--- src/rtl/sys_timer.sv ---
// sys_timer: 64-bit cycle / time / instret counters with a zero-latency CSR read mux.
// Optional macro SYS_TIMER_SNAPSHOT_EN adds a shared upper-half shadow for consistent 64-bit reads.
module sys_timer #(
  parameter int unsigned TIME_DIV = 50
) (
  input  logic        clk,
  input  logic        rst,
  input  logic        retire,
  input  logic        rd_en,
  input  logic [1:0]  timer,
  input  logic        upper,
  output logic [31:0] data
);

  localparam int unsigned CNT_W  = 64;
  localparam int unsigned HALF_W = 32;
  localparam int unsigned PRE_W  = 16;
  localparam logic [PRE_W-1:0] PRE_LAST = PRE_W'(TIME_DIV - 1);

  localparam logic [1:0] SEL_CYCLE   = 2'd0;
  localparam logic [1:0] SEL_TIME    = 2'd1;
  localparam logic [1:0] SEL_INSTRET = 2'd2;

  logic [CNT_W-1:0]  cyc;
  logic [CNT_W-1:0]  tim;
  logic [CNT_W-1:0]  ins;
  logic [PRE_W-1:0]  pre;
  logic              tick_c;
  logic [CNT_W-1:0]  sel_c;
  logic              sel_valid_c;
  logic [HALF_W-1:0] hi_c;

  // Prescaler terminal count; with TIME_DIV=1 the prescaler stays at 0 and ticks every cycle.
  assign tick_c = (pre == PRE_LAST);

  // Full-width increments so the bit-31 carry lands in the same cycle.
  always_ff @(posedge clk or posedge rst) begin
    if (rst) begin
      cyc <= '0;
      tim <= '0;
      ins <= '0;
      pre <= '0;
    end else begin
      cyc <= cyc + CNT_W'(1);
      pre <= tick_c ? '0 : pre + PRE_W'(1);
      if (tick_c) begin
        tim <= tim + CNT_W'(1);
      end
      if (retire) begin
        ins <= ins + CNT_W'(1);
      end
    end
  end

  // Counter select; the reserved encoding selects nothing.
  always_comb begin
    sel_c       = '0;
    sel_valid_c = 1'b0;
    case (timer)
      SEL_CYCLE: begin
        sel_c       = cyc;
        sel_valid_c = 1'b1;
      end
      SEL_TIME: begin
        sel_c       = tim;
        sel_valid_c = 1'b1;
      end
      SEL_INSTRET: begin
        sel_c       = ins;
        sel_valid_c = 1'b1;
      end
      default: begin
        sel_c       = '0;
        sel_valid_c = 1'b0;
      end
    endcase
  end

`ifdef SYS_TIMER_SNAPSHOT_EN
  logic [HALF_W-1:0] shadow;

  // A low-half read latches the matching upper half so the follow-up read is consistent.
  always_ff @(posedge clk or posedge rst) begin
    if (rst) begin
      shadow <= '0;
    end else if (rd_en && !upper && sel_valid_c) begin
      shadow <= sel_c[CNT_W-1:HALF_W];
    end
  end

  assign hi_c = shadow;
`else
  logic unused_rd_en;

  assign unused_rd_en = rd_en;
  assign hi_c         = sel_c[CNT_W-1:HALF_W];
`endif

  // Read data is purely combinational from the current register values.
  always_comb begin
    data = '0;
    if (sel_valid_c) begin
      data = upper ? hi_c : sel_c[HALF_W-1:0];
    end
  end

endmodule
--- config.mk ---
export PLATFORM = ihp-sg13g2
export DESIGN_NAME = sys_timer
export DESIGN_NICKNAME = d
export VERILOG_FILES = /design/src/rtl/sys_timer.sv
export SDC_FILE = /design/constraint.sdc
export NUM_CORES = 1
export LEC_CHECK = 0
export BUFFER_PORTS_ARGS = -buffer_cell sg13g2_buf_1
export CAP_MARGIN = 40
export CELL_PAD_IN_SITES_DETAIL_PLACEMENT = 1
export CELL_PAD_IN_SITES_GLOBAL_PLACEMENT = 2
export CORE_UTILIZATION = 41
export DETAILED_ROUTE_END_ITERATION = 8
export PLACE_DENSITY_LB_ADDON = 0.08
export SLEW_MARGIN = 5
export SYNTH_ARGS = -nofsm -noshare
export SYNTH_HDL_FRONTEND = slang
export SYNTH_SLANG_ARGS = --single-unit
--- constraint.sdc ---
create_clock -name clk -period 5.25 [get_ports clk]
set_input_delay 0.7875 -clock clk [delete_from_list [all_inputs] [get_ports clk]]
set_output_delay 0.7875 -clock clk [all_outputs]
set_load 0.01 [all_outputs]
==> results of run 1 <==
flip-flops by register name, indices dropped and copies added (netlist names):
name,flops
cyc,64
ins,64
pre,16
tim,64
power breakdown:
| group | switching [µW] | internal, µW |
|---|---|---|
| sequential | 20.7 | 2170 |
| clock | 467 | 840 |
| combinational | 74.2 | 44.8 |
| total | 562 | 3050 |
cells by family after synthesis:
kind of cell / Yosys count
buf+inv: 123
simple gates: 365
compound gates: 103
flops: 208
mux: 57
xor+xnor: 206
per-stage QoR:
step,cells,hold WS [ps],util (%)
floorplan,1062,256,-
global placement,1098,267,42.3
detailed placement,1098,270,42.3
CTS,1131,279,45.2
global route,1131,287,45.2
finish,1131,277,45.2
area by class of cell:
cell class	instances	area share, %
flip-flops and latches	208	47.6
multi-input cells	731	40.9
clock buffers	33	6.48
repair buffers	125	4.23
inverters	34	0.864
final timing paths:
check / start / end / slack, ps / cells after the start
max in group asynchronous: rst / tim[14]$_DFFE_PP0P_ / 3160 / 8
hold / removal: pre[15]$_DFF_PP0_ / pre[15]$_DFF_PP0_ / 280 / 1
min in group asynchronous: rst / pre[11]$_DFF_PP0_ / 820 / 2
setup / recovery: timer[1] / data[11] / 1990 / 9
setup reg to reg: tim[10]$_DFFE_PP0P_ / tim[50]$_DFFE_PP0P_ / 3160 / 7
hold reg to reg: pre[15]$_DFF_PP0_ / pre[15]$_DFF_PP0_ / 280 / 1
per-layer routing:
| metal | global-route usage (%) | routed length (µm) | share of wire, % |
|---|---|---|---|
| Metal4 | 0.0465 | 581 | 1.5 |
| Metal2 | 19.9 | 21200 | 54 |
| Metal3 | 12.6 | 17500 | 45 |
| Metal5 | 0 | 0 | 0 |
Yosys cell counts (2+ instances only):
library cell | number | area (µm²)
o21ai_1 | 7 | 63.5
a221oi_1 | 32 | 464
inv_1 | 34 | 185
nor3_1 | 30 | 272
mux2_1 | 56 | 1020
or2_1 | 2 | 18.1
buf_8 | 3 | 70.8
nor4_1 | 23 | 250
a21oi_1 | 32 | 290
buf_2 | 18 | 163
nor4_2 | 3 | 65.3
xor2_1 | 61 | 885
nand3_1 | 52 | 472
nor2_1 | 35 | 254
xnor2_1 | 145 | 2100
nand3b_1 | 2 | 25.4
and4_1 | 24 | 348
a22oi_1 | 32 | 347
dfrbpq_1 | 208 | 10200
nand2_1 | 71 | 515
nand4_1 | 70 | 762
or3_1 | 3 | 38.1
and2_1 | 26 | 236
nor3_2 | 3 | 49.0
and3_1 | 19 | 241
buf_1 | 67 | 486
==> metrics, run 1 <==
fin crit share 62.0%; Hold Crit Class reg -> reg; Max Fclk 307 MHz; Top FF cell, synth dfrbpq_1; CTS resizes 0; largest family of logic cells by synthesized area simple AND/OR/NAND/NOR gates; Final nets 1138; Mapped Area 19900 µm²; LEAKAGE 1.65 µW; clock sinks 208; slowest cell on the critical path buf_1; Skew-Pair Late Insertion Delay 300 ps; Routability Congestion 0.439; global-route wire length before repair 60.5 mm; Vias 7824; area grow syn2layout 7.69%; Antenna diodes 0; synthesized netlist cell count 1062; drt via density 6.92; final setup skew 5.03 ps; Max clock buf depth 3; final hold vios 0; grt total ovfl 0; Peak VDD IR 6.95 mV; Clock Root Buffer buf_8; share of layout cells above drive strength 1 3.54%; IO buf count 37; Synth Net Count 1069; DRC Markers 0; proportion of synthesized area in mux cells 5.21%; die area 65200 µm²; number of global-route vias before repair 8433; max cap viols 0; Post-Place Cell Area 20000 µm²; Final Max Tran Viols 0; yosys synthesis warning count 1; Mean Syn Cell Area 18.7 µm²; initial antenna violation count 0; Initial Utilization 42.0%; commonest non-fill, non-tap cell in the layout dfrbpq_1; Fillers 3028; CTS buffer count 31; number of setup violations in the final report 0; setup_tns 0 ps; unrepaired setup endpoints after global routing no; most frequent CP cell buf_1; detailed-placement wirelength estimate 30.4 mm; Crit Path Class in -> out; max_slew headroom 76.5%; wire length per cell 34.8 µm; most frequent cells in the layout 208 x dfrbpq_1, 145 x xnor2_1, 125 x buf_1, 71 x nand2_1, 70 x nand4_1; Post-CTS Setup Bufs 0; fin area 21400 µm²; hold_buf cts 0; total power 3610 µW; number of synthesized register bits 208; core area 47400 µm²; worst path cell trace buf_1 -> buf_1 -> buf_1 -> buf_1 -> buf_1 -> mux2_1 -> a22oi_1 -> a21oi_1 -> buf_1; final worst-path setup slack 1990 ps; Die Span Y 255 µm; CTS clk-pin slew, worst paths 30 ps; status completed; Power Dens Cells 169 nW/µm²; CTS tree done; DRT Pass-1 Iters 4; Multi-input gate area 8760 µm²; Tap Cells 0; CP Data Required Time 4460 ps; ANT nets after route 0; FP Rows 57; post-layout min period 3260 ps; Startpoint Class input pin; xor/xnor cell area share of the yosys netlist 15.0%; Compound-Gate Fraction of Synth Area 5.86%; io pins 39; FF/Latch Area 10200 µm²; largest net degree at the start of global routing 9; Worst Setup End Kind primary output; DP Worst Slack 1960 ps; 1st-iter DRT viols 413; worst path bufs/invs 6; Synth cell types 30; die extent in x 255 µm; simple-gate portion of the synthesized area 17.9%; WL final 39.3 mm; CTS H-tree lvls 2; Seq/Total Area, Yosys 51.2%; Top Family by Delay on Critical Path buffers and inverters; Worst path max stage delay 280 ps; Slew @ Worst Pin 588 ps; Critical Path AT 2470 ps; pins over their fanout limit 0; worst-path maximum fanout 8; total global-route track usage 7.95%
Power figures use the tool's default switching activity.
==> run 2: changes to the inputs <==
--- a/config.mk
+++ b/config.mk
@@ -9,7 +9,7 @@
 export CAP_MARGIN = 40
 export CELL_PAD_IN_SITES_DETAIL_PLACEMENT = 1
 export CELL_PAD_IN_SITES_GLOBAL_PLACEMENT = 2
-export CORE_UTILIZATION = 41
+export CORE_UTILIZATION = 40
 export DETAILED_ROUTE_END_ITERATION = 8
 export PLACE_DENSITY_LB_ADDON = 0.08
 export SLEW_MARGIN = 5
==> constraint.sdc (replaced) <==
create_clock -name clk -period 2.7 [get_ports clk]
set_input_delay 0.405 -clock clk [delete_from_list [all_inputs] [get_ports clk]]
set_output_delay 0.405 -clock clk [all_outputs]
set_load 0.01 [all_outputs]
==> run 2 against run 1 <==
Net effect:
- sequential power grew 94%
- largest power group unchanged
- hold slack got worse by 2.9 ps
- design area rose by 0.63%
- sequential cell count unchanged
- power rose by 95%
- sequential share of layout area down 0.30 points
- first-iteration DRC count down 14%
- critical path type unchanged
- cell count increased by 1.1%
- count of clock-buffer cells in the layout unchanged
- clock power rose by 95%
==> metrics, run 2 (synthesis gave the netlist of run 1 again) <==
worst-path maximum fanout 8; LEAKAGE 1.73 µW; DRT Pass-1 Iters 4; Antenna diodes 0; Die Span Y 258 µm; crit path launch timer[0]; detailed-placement wirelength estimate 31.5 mm; status completed; die area 66600 µm²; largest net degree at the start of global routing 9; pins over their fanout limit 0; Vias 7804; unrepaired setup endpoints after global routing no; IO buf count 37; DRC Markers 0; Crit Path Class in -> out; CTS tree done; number of setup violations in the final report 0; initial antenna violation count 0; wire length per cell 35.0 µm; area grow syn2layout 8.36%; CP Data Required Time 2300 ps; final setup skew 9.17 ps; clock sinks 208; number of global-route vias before repair 8399; fin crit share 78.6%; Tap Cells 0; final worst-path setup slack 579 ps; DP Worst Slack 527 ps; Worst Setup End Kind primary output; Clock Root Buffer buf_8; Max clock buf depth 3; Critical Path AT 1720 ps; Final nets 1150; total global-route track usage 7.95%; largest registers cyc (64), ins (64), tim (64); CTS H-tree lvls 2; Routability Congestion 0.441; post-layout min period 2120 ps; Max Fclk 471 MHz; hold_buf cts 0; Post-CTS Setup Bufs 0; Final Max Tran Viols 0; drt via density 6.83; CTS clk-pin slew, worst paths 30 ps; Startpoint Class input pin; final hold vios 0; commonest non-fill, non-tap cell in the layout dfrbpq_1; most frequent cells in the layout 208 x dfrbpq_1, 145 x xnor2_1, 126 x buf_1, 71 x nand2_1, 70 x nand4_1; 1st-iter DRT viols 354; Initial Utilization 40.8%; global-route wire length before repair 61.4 mm; die extent in x 258 µm; CTS buffer count 31; share of layout cells above drive strength 1 4.55%; ANT nets after route 0; Final Util 44.2%; setup_tns 0 ps; WL final 40.0 mm; FP Rows 58; Fillers 3154; Peak VDD IR 8.33 mV; HP Start pre[15]$_DFF_PP0_; core area 48800 µm²; Worst R2R Start tim[13]$_DFFE_PP0P_; Slew @ Worst Pin 543 ps; grt total ovfl 0; hold slack final 274 ps; max cap viols 0; Power Dens Cells 326 nW/µm²; max_slew headroom 78.3%; Skew-Pair Late Insertion Delay 310 ps; Hold Crit Class reg -> reg; io pins 39; CTS resizes 0
==> run 2: cell count changes in the layout (fill, tap and decap cells not counted) <==
cell and delta:
buf_2 +8, buf_4 +2, buf_1 +1, buf_8 +1, inv_1 -1, inv_2 +1
==> run 2: power by group <==
group	switching, µW	internal (µW)
Sequential	39.7	4210
Combinational	143	92.1
Clock	915	1630
==> run 2: final cells by class <==
class	count	area, µm²	share of cell area [%]
Timing Repair Buffer	137	1040	4.82
Multi-Input combinational cell	731	8760	40.6
Inverter	34	187	0.867
Sequential cell	208	10200	47.3
Clock buffer	33	1390	6.44
==> run 2: stage by stage <==
stage,instances,instance area (µm²),power (µW)
after floorplan,1062,19900,4440
after global routing,1143,21600,7200
after CTS,1143,21600,7060
after global placement,1110,20200,4530
after detailed placement,1110,20200,4530
final,1143,21600,7040
==> run 2: worst max-delay path, stage by stage <==
cell and delay (ps):
buf_1 50, inv_1 110, nor2_1 290, buf_4 230, buf_8 100, buf_1 170, a221oi_1 150, a21oi_1 90
buf_1 110
==> run 2: worst paths after layout <==
path,endpoint,slack [ps],cells after the start
max,data[17],580,9
min,pre[15]$_DFF_PP0_,270,1
max reg2reg,tim[63]$_DFFE_PP0P_,690,6
min reg2reg,pre[15]$_DFF_PP0_,270,1
max in group asynchronous,tim[51]$_DFFE_PP0P_,1530,5
min in group asynchronous,tim[27]$_DFFE_PP0P_,560,3
==> run 2: metal layers <==
metal   GRT usage (%)  routed length, µm
Metal2           19.5              21700
Metal3           12.9              18000
Metal4              0                310
Metal5              0                  0
==> run 3: changes to the inputs <==
--- a/config.mk
+++ b/config.mk
@@ -9,7 +9,7 @@
 export CAP_MARGIN = 40
 export CELL_PAD_IN_SITES_DETAIL_PLACEMENT = 1
 export CELL_PAD_IN_SITES_GLOBAL_PLACEMENT = 2
-export CORE_UTILIZATION = 40
+export CORE_UTILIZATION = 41
 export DETAILED_ROUTE_END_ITERATION = 8
 export PLACE_DENSITY_LB_ADDON = 0.08
 export SLEW_MARGIN = 5
==> constraint.sdc (replaced) <==
create_clock -name clk -period 2.1 [get_ports clk]
set_input_delay 0.315 -clock clk [delete_from_list [all_inputs] [get_ports clk]]
set_output_delay 0.315 -clock clk [all_outputs]
set_load 0.01 [all_outputs]
==> run 3 against run 2 <==
Net effect:
- count of clock-buffer cells in the layout unchanged
- hold slack worse by 71 ps
- sequential power up 29%
- via count up 0.85%
- critical path depth unchanged
- combinational power up 34%
==> metrics, run 3 (synthesis gave the netlist of run 1 again) <==
detailed-placement wirelength estimate 31.4 mm; Final Max Tran Viols 0; most frequent cells in the layout 208 x dfrbpq_1, 145 x xnor2_1, 140 x buf_1, 71 x nand2_1, 70 x nand4_1; hold_buf cts 0; global-route wire length before repair 61.6 mm; Startpoint Class input pin; grt total ovfl 0; Power Dens Cells 414 nW/µm²; Antenna diodes 0; Multi-input gate area 8760 µm²; Skew-Pair Late Insertion Delay 310 ps; number of setup violations in the final report 0; CTS resizes 0; commonest non-fill, non-tap cell in the layout dfrbpq_1; Max Fclk 552 MHz; Hold Crit Class in -> reg; Routability Congestion 0.447; Die Span Y 255 µm; area grow syn2layout 9.81%; Peak VDD IR 19.6 mV; number of global-route vias before repair 8454; CTS H-tree lvls 2; max cap viols 0; WL final 40.0 mm; fin crit share 86.3%; Tap Cells 0; Fillers 3010; post-layout min period 1810 ps; io pins 39; final setup skew 7.25 ps; Crit Path Class in -> out; IO buf count 37; status completed; FF/Latch Area 10200 µm²; clock sinks 208; final hold vios 0; largest net degree at the start of global routing 9; hold slack final 203 ps; Critical Path AT 1500 ps; Slew @ Worst Pin 463 ps; CP Data Required Time 1780 ps; DRC Markers 0; CTS buffer count 31; unrepaired setup endpoints after global routing no; total power 9040 µW; Hold Crit Depth 2; total global-route track usage 8.14%; ANT nets after route 0; share of layout cells above drive strength 1 5.39%; count of non-filler cells in the finished layout 1168; core area 47400 µm²; R2R depth 6; LEAKAGE 1.63 µW; max_slew headroom 81.5%; Clock Root Buffer buf_8; Initial Utilization 42.0%; 1st-iter DRT viols 314; Max clock buf depth 3; Final Util 46.1%; Placed Instances 1135; wire length per cell 34.3 µm; DRT Pass-1 Iters 4; Final nets 1175; pins over their fanout limit 0; CTS clk-pin slew, worst paths 30 ps; initial antenna violation count 0; die area 65200 µm²; Post-CTS Setup Bufs 0; die extent in x 255 µm; setup_tns 0 ps; worst-path maximum fanout 8; drt via density 6.74; largest registers cyc (64), ins (64), tim (64); Vias 7870; Worst Setup End Kind primary output; CTS tree done; FP Rows 57
run 3: final cells by class:
| class | count | share of cell area [%] |
|---|---|---|
| clock buffer | 33 | 6.35 |
| inverter | 34 | 0.872 |
| multi-input combinational | 731 | 40.1 |
| sequential | 208 | 46.6 |
| timing repair buffer | 162 | 6.06 |
run 3: worst paths after layout:
path	from	end	slack, ps
worst max register to register	pre[12]$_DFF_PP0_	tim[32]$_DFFE_PP0P_	320
worst min-delay path	retire	ins[0]$_DFFE_PP0P_	200
min in group asynchronous	rst	ins[32]$_DFFE_PP0P_	270
max in group asynchronous	rst	cyc[12]$_DFF_PP0_	1210
worst min register to register	pre[15]$_DFF_PP0_	pre[15]$_DFF_PP0_	270
worst max-delay path	timer[1]	data[23]	290
run 3: metrics by stage:
step                      area [µm²]  setup slack (ps)
after global routing           21900              77.2
after detailed placement       20500               199
after CTS                      21900               247
after floorplan                19900               648
after global placement         20500               197
final                          21900               287
run 3: critical path, stage by stage:
cell	delay, ps
buf_1	80
buf_8	110
buf_8	100
buf_2	110
buf_1	220
mux2_1	230
a22oi_1	100
a21oi_1	110
buf_1	120
run 3: report_power, final:
| part | internal (µW) | switching, µW | total [µW] |
|---|---|---|---|
| combinational | 126 | 190 | 316 |
| sequential | 5410 | 51.1 | 5470 |
| clock | 2100 | 1150 | 3250 |
| total | 7640 | 1390 | 9040 |
run 3: routing by layer:
| metal | GRT usage, % | wire (µm) | vias up | part of all wire [%] |
|---|---|---|---|---|
| Metal3 | 13.1 | 18000 | 72 | 45 |
| Metal1 | - | - | 4136 | - |
| Metal4 | 0 | 417 | 0 | 1.0 |
| Metal2 | 20.1 | 21600 | 3662 | 54 |
| Metal5 | 0 | 0 | - | 0 |
